## config.mk

```make
export PLATFORM = ihp-sg13g2
export DESIGN_NAME = pipe_skid_latch
export DESIGN_NICKNAME = d
export VERILOG_FILES = /design/src/rtl/pipe_latch_pkg.sv /design/src/rtl/sat_counter.sv /design/src/rtl/pipe_skid_latch.sv
export SDC_FILE = /design/constraint.sdc
export NUM_CORES = 1
export LEC_CHECK = 0
export BUFFER_PORTS_ARGS = -buffer_cell sg13g2_buf_4
export CORE_MARGIN = 18
export CORE_UTILIZATION = 55
export DETAILED_ROUTE_END_ITERATION = 8
export PLACE_DENSITY = 0.82
export SYNTH_ARGS = -nofsm -noshare
export SYNTH_HDL_FRONTEND = slang
export SYNTH_HIERARCHICAL = 1
export SYNTH_SLANG_ARGS = --single-unit
export TNS_END_PERCENT = 5
```

## constraint.sdc

```tcl
create_clock -name CLK -period 3.76 [get_ports CLK]
set_input_delay 0.564 -clock CLK [delete_from_list [all_inputs] [get_ports CLK]]
set_output_delay 0.564 -clock CLK [all_outputs]
set_load 0.01 [all_outputs]
```

## src/rtl/pipe_latch_pkg.sv

```systemverilog
// Shared types for the skid-buffered inter-stage pipeline latch.
package pipe_latch_pkg;

   typedef enum logic [1:0] {
      PL_EMPTY = 2'd0,
      PL_FULL  = 2'd1,
      PL_SKID  = 2'd2
   } pl_state_t;

   typedef logic [1:0] pl_occ_t;

   // Number of live entries held by the main and skid registers.
   function automatic pl_occ_t occ_of(input logic main_v, input logic skid_v);
      return pl_occ_t'({1'b0, main_v}) + pl_occ_t'({1'b0, skid_v});
   endfunction

endpackage

```

## src/rtl/sat_counter.sv

```systemverilog
// Saturating up-counter adding 0..3 per cycle; used for latch performance stats.
module sat_counter
   import pipe_latch_pkg::*;
#(
   parameter int unsigned CNT_W = 32
) (
   input  logic             CLK,
   input  logic             nRST,
   input  logic             clear,
   input  pl_occ_t          inc,
   output logic [CNT_W-1:0] count
);

   localparam int unsigned SUM_W = CNT_W + 1;

   logic [SUM_W-1:0] sum;

   assign sum = {1'b0, count} + SUM_W'(inc);

   // Carry out of the top bit pins the counter at all-ones.
   always_ff @(posedge CLK or negedge nRST) begin
      if (!nRST) begin
         count <= '0;
      end else if (clear) begin
         count <= '0;
      end else if (sum[CNT_W]) begin
         count <= '1;
      end else begin
         count <= sum[CNT_W-1:0];
      end
   end

endmodule

```

## src/rtl/pipe_skid_latch.sv

```systemverilog
// Inter-stage pipeline register with one-entry skid buffer, flush and hold.
// Optional performance counters are built when PIPE_SKID_LATCH_PERF_EN is defined.
module pipe_skid_latch
   import pipe_latch_pkg::*;
#(
   parameter int unsigned     WIDTH      = 96,
   parameter logic [WIDTH-1:0] BUBBLE_VAL = '0
`ifdef PIPE_SKID_LATCH_PERF_EN
   ,
   parameter int unsigned     CNT_W      = 32
`endif
) (
   input  logic             CLK,
   input  logic             nRST,
   input  logic             in_valid,
   output logic             in_ready,
   input  logic [WIDTH-1:0] in_data,
   output logic             out_valid,
   input  logic             out_ready,
   output logic [WIDTH-1:0] out_data,
   input  logic             flush,
   input  logic             hold,
   output pl_occ_t          occupancy
`ifdef PIPE_SKID_LATCH_PERF_EN
   ,
   output logic [CNT_W-1:0] stall_cnt,
   output logic [CNT_W-1:0] flush_cnt
`endif
);

   pl_state_t        state;
   logic             main_valid;
   logic             skid_valid;
   logic [WIDTH-1:0] main_data;
   logic [WIDTH-1:0] skid_data;
   logic             in_fire;
   logic             out_fire;

   // in_ready depends only on registered state and control, never on out_ready.
   assign in_ready  = nRST && !skid_valid && !hold && !flush;
   assign out_valid = main_valid && !hold;
   assign in_fire   = in_valid && in_ready;
   assign out_fire  = out_valid && out_ready;
   assign out_data  = main_data;
   assign occupancy = occ_of(main_valid, skid_valid);

   always_ff @(posedge CLK or negedge nRST) begin
      if (!nRST) begin
         state      <= PL_EMPTY;
         main_valid <= 1'b0;
         skid_valid <= 1'b0;
         main_data  <= BUBBLE_VAL;
         skid_data  <= BUBBLE_VAL;
      end else if (flush) begin
         state      <= PL_EMPTY;
         main_valid <= 1'b0;
         skid_valid <= 1'b0;
         main_data  <= BUBBLE_VAL;
         skid_data  <= BUBBLE_VAL;
      end else if (!hold) begin
         case (state)
            PL_EMPTY: begin
               if (in_fire) begin
                  main_data  <= in_data;
                  main_valid <= 1'b1;
                  state      <= PL_FULL;
               end
            end
            PL_FULL: begin
               if (in_fire && out_fire) begin
                  main_data <= in_data;
               end else if (in_fire) begin
                  skid_data  <= in_data;
                  skid_valid <= 1'b1;
                  state      <= PL_SKID;
               end else if (out_fire) begin
                  main_data  <= BUBBLE_VAL;
                  main_valid <= 1'b0;
                  state      <= PL_EMPTY;
               end
            end
            PL_SKID: begin
               if (out_fire) begin
                  main_data  <= skid_data;
                  skid_data  <= BUBBLE_VAL;
                  skid_valid <= 1'b0;
                  state      <= PL_FULL;
               end
            end
            default: begin
               state      <= PL_EMPTY;
               main_valid <= 1'b0;
               skid_valid <= 1'b0;
               main_data  <= BUBBLE_VAL;
               skid_data  <= BUBBLE_VAL;
            end
         endcase
      end
   end

`ifdef PIPE_SKID_LATCH_PERF_EN
   pl_occ_t stall_inc;
   pl_occ_t flush_inc;

   // Stall counts a held entry that did not leave; flush counts squashed entries.
   assign stall_inc = pl_occ_t'({1'b0, main_valid && !out_fire && !flush});
   assign flush_inc = flush ? occupancy : pl_occ_t'(0);

   sat_counter #(.CNT_W(CNT_W)) u_stall_cnt (
      .CLK   (CLK),
      .nRST  (nRST),
      .clear (1'b0),
      .inc   (stall_inc),
      .count (stall_cnt)
   );

   sat_counter #(.CNT_W(CNT_W)) u_flush_cnt (
      .CLK   (CLK),
      .nRST  (nRST),
      .clear (1'b0),
      .inc   (flush_inc),
      .count (flush_cnt)
   );
`endif

endmodule
```

==> results.yml, run 1 <==
setup_path:
  cp-start-kind: "primary input"
  cp_max_fo: 8
  worstPathRequired_ns: 4.00
  cp-end-kind: "flip-flop"
  crit_arrival_ns: 2.40
  worstSetupPathType: "primary input to flip-flop"
clock_tree:
  htree_levels: 5
  cts.repair.resized: 0
  tritoncts: "built"
  clk_latency_ns: 0.37
  cts.path.max_buffers: 3
  cts_setup_buffers: 0
  holdBufCountCts: 0
  cts_buffers: 49
  clk_pin_slew_ns: 0.03
  cts_sinks: 196
  root_buffer: "buf_8"
synthesis:
  syn-num-nets: 985
  synthCells: 883
  synthTopCellsByCount: "o21ai_1, dfrbpq_1, inv_1"
  yosys_warnings: 3
  synth_seq_area_share_pct: 61.6
  synthMostInstantiatedCell: "o21ai_1"
  yosysTopAreaCellShare_pct: 61.6
  synth.distinct_cells: 27
  ys_ff_latch: 196
  synth_area_per_cell_um2: 17.7
  ys.flop_type: "dfrbpq_1"
  synth_area_leader_cell: "dfrbpq_1"
  synth_area_um2: 15600
  yosys-top-cells-area: "dfrbpq_1, o21ai_1, inv_1"
routing:
  drt-vias-per-instance: 6.01
  wirelength_um: 32200
  num_vias: 7126
  first_pass_iters: 4
  wl_per_cell_um: 27.2
  drc: 0
  drtIter0Drc: 411
  drt.antenna.violating_nets: 0
power:
  power.density_nw_per_um2: 254
  pwr-share-seq_pct: 57.7
  p_switching_uw: 764
  internal_power_uw: 4270
  p_leak_uw: 0.670
  p_sw_share_pct: 15.2
  combPwrFrac_pct: 4.9
  power_frac_clock_pct: 37.4
  irDropWorstVdd_mv: 4.32
timing:
  setup_viol: 0
  hold_ws_ns: 0.295
  post-route-period-util_pct: 57.2
  worst_pin_slew_ns: 0.503
  fmax_mhz: 465
  fin_setup_tns_ns: 0
  drv_slew: 0
  rsz0062_at_grt: "false"
  clock_skew_ns: 0.00864
  hold_viol: 0
  slew_headroom_pct: 79.9
  drv_fanout: 1
  min_period_ns: 2.15
placement:
  hpwl_um: 25100
  numPortBuffers: 201
  gp_congestion: 0.552
run:
  max-cap-violations: 0
die:
  die_h_um: 204
  initial_core_util_pct: 55.8
  rows: 44
  tap_cells: 0
  fp.dieW_um: 204
  io_pins: 202
  dieArea_um2: 41800
  core_um2: 27900
cells_and_area:
  final_util_pct: 71.0
  nNetsFinal: 1285
  diodes: 0
  drive_gt1_share_pct: 21.5
  area_growth_pct: 27.2
global_routing:
  grt_max_degree: 17
  antenna_found_initial: 0
  first_global_vias: 7268
  overflow: 0
  grt_pass1_wl_um: 49700
  grt.total_usage_pct: 10.3
worst_hold_path:
  hp-class: "flip-flop to flip-flop"
status:
  outcome: "finished with violations"
  violations: "fanout limit"
==> cells in the final DEF, fill, tap and decap left out, drive strengths merged, types with 2 or more instances in the layout <==
cell    instances
a22oi          98
dfrbpq        196
inv           200
nor3            2
or2             3
xor2            2
nor4            2
and2            3
nor2b           3
nor2            6
nand2         100
and4            2
o21ai         198
a21oi           3
buf           360
==> cell type report <==
class / count / area, um2
clock buffers: 49 / 1500
clock inverters: 4 / 21.8
fillers: 1202 / 8090
inverters: 196 / 1070
multi-input cells: 429 / 3940
flip-flops and latches: 196 / 9600
repair buffers: 311 / 3720
==> final timing paths <==
kind                       slack (ns)            end           from  cells past startpoint
min                              0.29  skid_data[95]  skid_data[95]                      2
min reg2reg                      0.29  skid_data[95]  skid_data[95]                      2
max in group asynchronous        2.23  skid_data[53]           nRST                      6
max                              1.61   out_data[74]          flush                     11
min in group asynchronous        0.41   out_data[16]           nRST                      1
max reg2reg                      1.72  skid_data[62]     main_valid                      9
==> metrics by stage <==
step,worst slack (ns),instances,total power [uW],area (um2)
2_1_floorplan,2.18,883,3020,15600
3_3_place_gp,1.43,1132,3170,18300
3_5_place_dp,1.30,1132,3170,18300
4_1_cts,1.64,1185,5050,19900
5_1_grt,1.45,1185,5160,19900
6_report,1.61,1185,5030,19900
==> cell families (layout without fill, tap and decap cells) <==
logic type | Yosys count | after routing | share of synthesized area (%)
compound gates | 301 | 301 | 18.7
xor+xnor | 2 | 2 | 0.186
simple gates | 126 | 126 | 6.34
buf+inv | 258 | 560 | 13.2
flops | 196 | 196 | 61.6
==> sequential cells by signal, indices dropped and copies added, names as in the netlist <==
register	flops
state	2
skid_valid	1
skid_data	96
out_data	96
main_valid	1
==> per-layer routing <==
layer	vias up	part of all wire [%]	wire length, um	track usage, %
Metal1	3646	-	-	-
Metal2	3269	52	16800	26.0
Metal3	211	44	14200	16.2
Metal4	0	3.7	1200	0.182
Metal5	-	0	0	0
==> power groups by stage <==
stage	registers (uW)	clock network [uW]	logic [uW]
6_report	2910	1880	245
5_1_grt	2910	1980	267
4_1_cts	2910	1900	247
3_5_place_dp	2930	0	244
3_3_place_gp	2930	0	240
2_1_floorplan	2930	0	86.1
==> worst max-delay path: stages <==
cell	delay, ns
buf_4	0.06
buf_1	0.13
nor2_2	0.14
nand3_1	0.25
a22oi_1	0.14
or2_1	0.22
buf_2	0.19
buf_1	0.18
buf_1	0.20
buf_1	0.22
o21ai_1	0.10
No activity file was read; power rests on OpenSTA's default activity.
==> inputs of run 2 (changes only) <==
--- a/config.mk
+++ b/config.mk
@@ -5,11 +5,12 @@
 export SDC_FILE = /design/constraint.sdc
 export NUM_CORES = 1
 export LEC_CHECK = 0
+export ABC_AREA = 1
 export BUFFER_PORTS_ARGS = -buffer_cell sg13g2_buf_4
 export CORE_MARGIN = 18
-export CORE_UTILIZATION = 55
+export CORE_UTILIZATION = 51
 export DETAILED_ROUTE_END_ITERATION = 8
-export PLACE_DENSITY = 0.82
+export PLACE_DENSITY = 0.77
 export SYNTH_ARGS = -nofsm -noshare
 export SYNTH_HDL_FRONTEND = slang
 export SYNTH_HIERARCHICAL = 1
==> constraint.sdc (replaced) <==
create_clock -name CLK -period 1.8 [get_ports CLK]
set_input_delay 0.27 -clock CLK [delete_from_list [all_inputs] [get_ports CLK]]
set_output_delay 0.27 -clock CLK [all_outputs]
set_load 0.01 [all_outputs]
==> results.yml, run 2 <==
status:
  outcome: "finished with violations"
  violations: "fanout limit"
placement:
  dpl_cell_area_um2: 22600
  gp_congestion: 0.516
  numPortBuffers: 201
  hpwl_um: 31800
clock_tree:
  tritoncts: "built"
  cts_setup_buffers: 0
  clk_pin_slew_ns: 0.03
  root_buffer: "buf_8"
  clk_latency_ns: 0.38
  cts_sinks: 196
  cts.repair.resized: 0
  cts.path.max_buffers: 3
  cts_buffers: 49
  holdBufCountCts: 0
  htree_levels: 5
routing:
  drtIter0Drc: 401
  wirelength_um: 39900
  drt-vias-per-instance: 5.52
  wl_per_cell_um: 24.2
  drc: 0
  drt.antenna.violating_nets: 0
  num_vias: 9098
  first_pass_iters: 5
worst_hold_path:
  hp-class: "primary input to flip-flop"
  whs_path_depth: 3
  hp-start: "in_data[80]"
  hold_end: "skid_data[80]"
die:
  io_pins: 202
  rows: 51
  tap_cells: 0
  core_um2: 37300
  fp.dieW_um: 230
  die_h_um: 230
  initial_core_util_pct: 51.5
  dieArea_um2: 52900
timing:
  rsz0062_at_grt: "false"
  drv_fanout: 1
  fin_setup_tns_ns: 0
  clock_skew_ns: 0.0126
  setup_viol: 0
  worst_pin_slew_ns: 0.289
  hold_viol: 0
  hold_ws_ns: 0.0655
  fmax_mhz: 636
  drv_slew: 0
  post-route-period-util_pct: 87.3
  slew_headroom_pct: 88.5
  min_period_ns: 1.57
synthesis:
  yosys_warnings: 3
  syn-num-nets: 1407
  ys_ff_latch: 196
  synthMostInstantiatedCell: "nand2_1"
  synth_area_per_cell_um2: 14.7
  synth_area_um2: 19200
  yosysTopAreaCellShare_pct: 50.0
  yosys-top-cells-area: "dfrbpq_1, nand2_1, nor2b_1"
  ys.flop_type: "dfrbpq_1"
  synthTopCellsByCount: "nand2_1, nor2b_1, dfrbpq_1"
  synthCells: 1305
  synth_area_leader_cell: "dfrbpq_1"
  synth_seq_area_share_pct: 50.0
  synth.distinct_cells: 22
setup_path:
  max_stage_delay_ns: 0.26
  critical_path.n_buffers_inverters: 3
  r2r_start: "main_valid"
  r2r-end: "skid_data[86]"
  critPathSlowestCell: "nand2_1"
  cp-start-kind: "flip-flop"
  path_common_cell: "nand2_1"
  crit_arrival_ns: 1.83
  cp_max_fo: 8
  worstPathRequired_ns: 2.06
  worstSetupPathType: "flip-flop to flip-flop"
  rr_worst_depth: 10
  critical-path-top-delay-family: "simple AND/OR/NAND/NOR gates"
  path_cells: "nor2b_2 > nand2_2 > nand2_1 > nor2b_2 > nand2_1 > buf_8 > buf_8 > buf_1 > nand2_1 > nand2_1"
  cp-end-kind: "flip-flop"
  regToRegSetupSlack_ns: 0.23
power:
  irDropWorstVdd_mv: 10.4
  power.density_nw_per_um2: 692
  p_leak_uw: 0.990
run:
  max-cap-violations: 0
cells_and_area:
  area_growth_pct: 25.6
  final_common_cell: "nand2_1"
  nNetsFinal: 1749
  final_cell_mix: "nand2_1, nor2b_1, buf_4"
  drive_gt1_share_pct: 18.4
  diodes: 0
  fill_cells: 1931
  final_area_um2: 24100
global_routing:
  antenna_found_initial: 0
  grt_pass1_wl_um: 62900
  first_global_vias: 9580
  overflow: 0
  grt.total_usage_pct: 10.0
  grt_max_degree: 17
run 2: cell count changes after synthesis, sizes merged, moves of 2 or more:
cell    delta
nor2b    +288
inv      -190
and4       -2
and2       -2
nand4     +95
o21ai    -198
nand2b    +98
or2        -3
nor2      +96
buf       +38
a21oi      -2
a22oi     -98
nand2    +305
nand3      +3
run 2: report_power, final:
group / total, uW / internal (uW) / switching, uW
clock: 3970 / 2640 / 1320
combinational: 4720 / 2650 / 2070
sequential: 8020 / 7560 / 460
run 2: worst min-delay path, delay by kind of cell:
family	cells	cell delay, ns
buffers and inverters	1	0.06
and+or+nand+nor	2	0.07
run 2: logic make-up (layout without fill, tap and decap cells):
group                     Yosys count  count (layout)  synth area share, %
AOI/OAI and AO/OA                   1               1               0.0472
xor gates and xnor gates            1               1               0.0756
buffers and inverters             106             450                 5.96
DFF                               196             196                 50.0
and+or+nand+nor                  1001            1001                 43.9
run 2: layout make-up:
class | instances | area [um2] | share of cell area (%)
clock inverter | 4 | 21.8 | 0.0902
inverter | 6 | 38.1 | 0.158
timing repair buffer | 391 | 4490 | 18.6
clock buffer | 49 | 1500 | 6.23
sequential | 196 | 9600 | 39.8
multi-input combinational | 1003 | 8470 | 35.1
run 2: worst max path at each step:
stage	to	cells after the start	from	slack, ns
after detailed placement	skid_data[84]	12	nRST	0.02
after CTS	skid_data[3]	10	skid_valid	0.15
after global routing	skid_data[3]	10	main_valid	0.06
after floorplan	out_data[0]	12	flush	0.58
final	skid_data[86]	10	main_valid	0.23
after global placement	out_data[94]	11	nRST	0.09
run 2: stage by stage:
step	setup WS [ns]	cells	utilization, %	power (uW)
global placement	0.0889	1592	60.5	12700
CTS	0.146	1648	64.7	16800
detailed placement	0.0170	1595	60.6	12800
floorplan	0.576	1305	-	10700
global route	0.0572	1649	64.7	17500
finish	0.228	1649	64.7	16700
run 2: per-layer routing:
metal	track usage (%)	vias up	wire (um)
Metal5	0	-	0
Metal4	0.239	0	900
Metal3	16.1	133	17600
Metal2	24.5	4036	21400
Metal1	-	4929	-
==> inputs of run 3 (changes only) <==
==> constraint.sdc (replaced) <==
create_clock -name CLK -period 1.8 [get_ports CLK]
set_input_delay 0.09 -clock CLK [delete_from_list [all_inputs] [get_ports CLK]]
set_output_delay 0.09 -clock CLK [all_outputs]
set_load 0.01 [all_outputs]
==> results.yml, run 3 (same netlist as run 2, synthesis figures left out) <==
setup_path:
  rr_worst_depth: 9
  path_cells: "nor2b_2 > nand2_2 > nand2_1 > buf_1 > buf_2 > buf_1 > nand4_1 > nor2_1 > nor2b_1"
  crit_arrival_ns: 1.93
  startpoint: "main_valid"
  r2r-end: "out_data[8]"
  cp-start-kind: "flip-flop"
  critical_path.n_buffers_inverters: 3
  cp_max_fo: 8
  worstSetupPathType: "flip-flop to flip-flop"
  cp.depth: 9
  max_stage_delay_ns: 0.22
  critical-path-top-delay-family: "simple AND/OR/NAND/NOR gates"
  path_common_cell: "buf_1"
  critical_path.endpoint: "out_data[8]"
  critPathSlowestCell: "dfrbpq_1"
  worstPathRequired_ns: 2.06
  regToRegSetupSlack_ns: 0.13
  cp-end-kind: "flip-flop"
  r2r_start: "main_valid"
clock_tree:
  cts_buffers: 49
  clk_latency_ns: 0.38
  root_buffer: "buf_8"
  cts_setup_buffers: 0
  clk_pin_slew_ns: 0.03
  cts_sinks: 196
  tritoncts: "built"
  htree_levels: 5
  cts.path.max_buffers: 3
routing:
  wl_per_cell_um: 24.3
  drtIter0Drc: 616
  num_vias: 9613
  wl_metal2_um: 23200
  wl_metal3_um: 17900
  drt-vias-per-instance: 5.54
  drt.antenna.violating_nets: 0
  first_pass_iters: 4
  route.metal4.wl_um: 1140
  wirelength_um: 42200
  drc: 0
cells_and_area:
  fill_cells: 1771
  diodes: 0
  final_cell_mix: "nand2_1, nor2b_1, buf_4"
  drive_gt1_share_pct: 16.3
  final_common_cell: "nand2_1"
  nNetsFinal: 1836
  seq_area_um2: 9600
  multi_input_area_um2: 8470
  area_growth_pct: 32.8
  final_area_um2: 25500
timing:
  fin_setup_tns_ns: 0
  clock_skew_ns: 0.00795
  drv_slew: 0
  setup_viol: 0
  worst_pin_slew_ns: 0.401
  post-route-period-util_pct: 92.6
  drv_fanout: 1
  min_period_ns: 1.67
  rsz0062_at_grt: "false"
  hold_ws_ns: 0.141
  slew_headroom_pct: 84.0
  fmax_mhz: 600
  hold_viol: 0
placement:
  dpl_cell_area_um2: 22400
  numPortBuffers: 201
  gp_congestion: 0.513
  hpwl_um: 32000
die:
  core_um2: 37300
  io_pins: 202
  die_h_um: 230
  fp.dieW_um: 230
  dieArea_um2: 52900
  rows: 51
  tap_cells: 0
  initial_core_util_pct: 51.5
power:
  irDropWorstVdd_mv: 13.8
  internal_power_uw: 12900
  power.density_nw_per_um2: 660
  pwr-share-seq_pct: 47.6
  combPwrFrac_pct: 28.7
  p_sw_share_pct: 23.4
  p_leak_uw: 0.946
  power_frac_clock_pct: 23.7
  p_switching_uw: 3940
global_routing:
  overflow: 0
  antenna_found_initial: 0
  grt_max_degree: 17
  grt.total_usage_pct: 10.6
  grt_pass1_wl_um: 66200
  first_global_vias: 9804
worst_hold_path:
  hp-class: "primary input to flip-flop"
status:
  violations: "fanout limit"
  outcome: "finished with violations"
run:
  max-cap-violations: 0
[run 3: cell count changes in the layout (fill, tap and decap cells not counted), sizes merged]
cell / previous run / this run
dlygate4sd3: 0 / 98
buf: 440 / 429
[run 3: area by class of cell]
type	instances	area share, %
inverters	6	0.149
multi-input cells	1003	33.2
clock buffers	49	5.90
clock inverters	4	0.0853
repair buffers	478	23.0
flip-flops and latches	196	37.6
[run 3: how the worst min path moves through the flow]
stage	startpoint	end	cells past startpoint
final	out_ready	skid_data[51]	6
after CTS	out_ready	skid_data[51]	6
after global placement	in_data[21]	skid_data[21]	3
after detailed placement	in_data[26]	skid_data[26]	3
after global routing	in_valid	state[0]	6
after floorplan	nRST	main_valid	0
[run 3: power groups by stage]
stage	clock (uW)	sequential [uW]	combinational, uW
6_report	3990	8020	4830
5_1_grt	4190	8120	5280
4_1_cts	4000	8030	4860
3_5_place_dp	0	8060	4700
3_3_place_gp	0	8060	4620
2_1_floorplan	0	8120	2530
[run 3: metrics by stage]
stage	instances	util, %	total power [uW]	worst slack (ns)
global placement	1585	60.0	12700	0.121
detailed placement	1585	60.0	12800	0.100
global route	1736	68.4	17600	0.0158
finish	1736	68.4	16800	0.132
floorplan	1305	-	10700	0.650
CTS	1736	68.4	16900	0.0872
[run 3: worst reg2reg max path, stage delays in order, from the launching register on]
cell,delay (ns)
dfrbpq_1,0.22
nor2b_2,0.17
nand2_2,0.11
nand2_1,0.15
buf_1,0.21
buf_2,0.17
buf_1,0.19
nand4_1,0.20
nor2_1,0.10
nor2b_1,0.04
[run 3: what timing repair did]
item	in CTS	in global routing
endpoints found under the hold margin	103	0
setup endpoints to repair	0	7
resized for setup	0	3
hold buffers	98	0
[run 3: layer usage]
layer,GRT usage (%),share of wire (%),vias to the layer above
Metal1,-,-,5112
Metal2,27.5,55,4322
Metal3,15.7,42,179
Metal4,0.239,2.7,0
Metal5,0,0,-
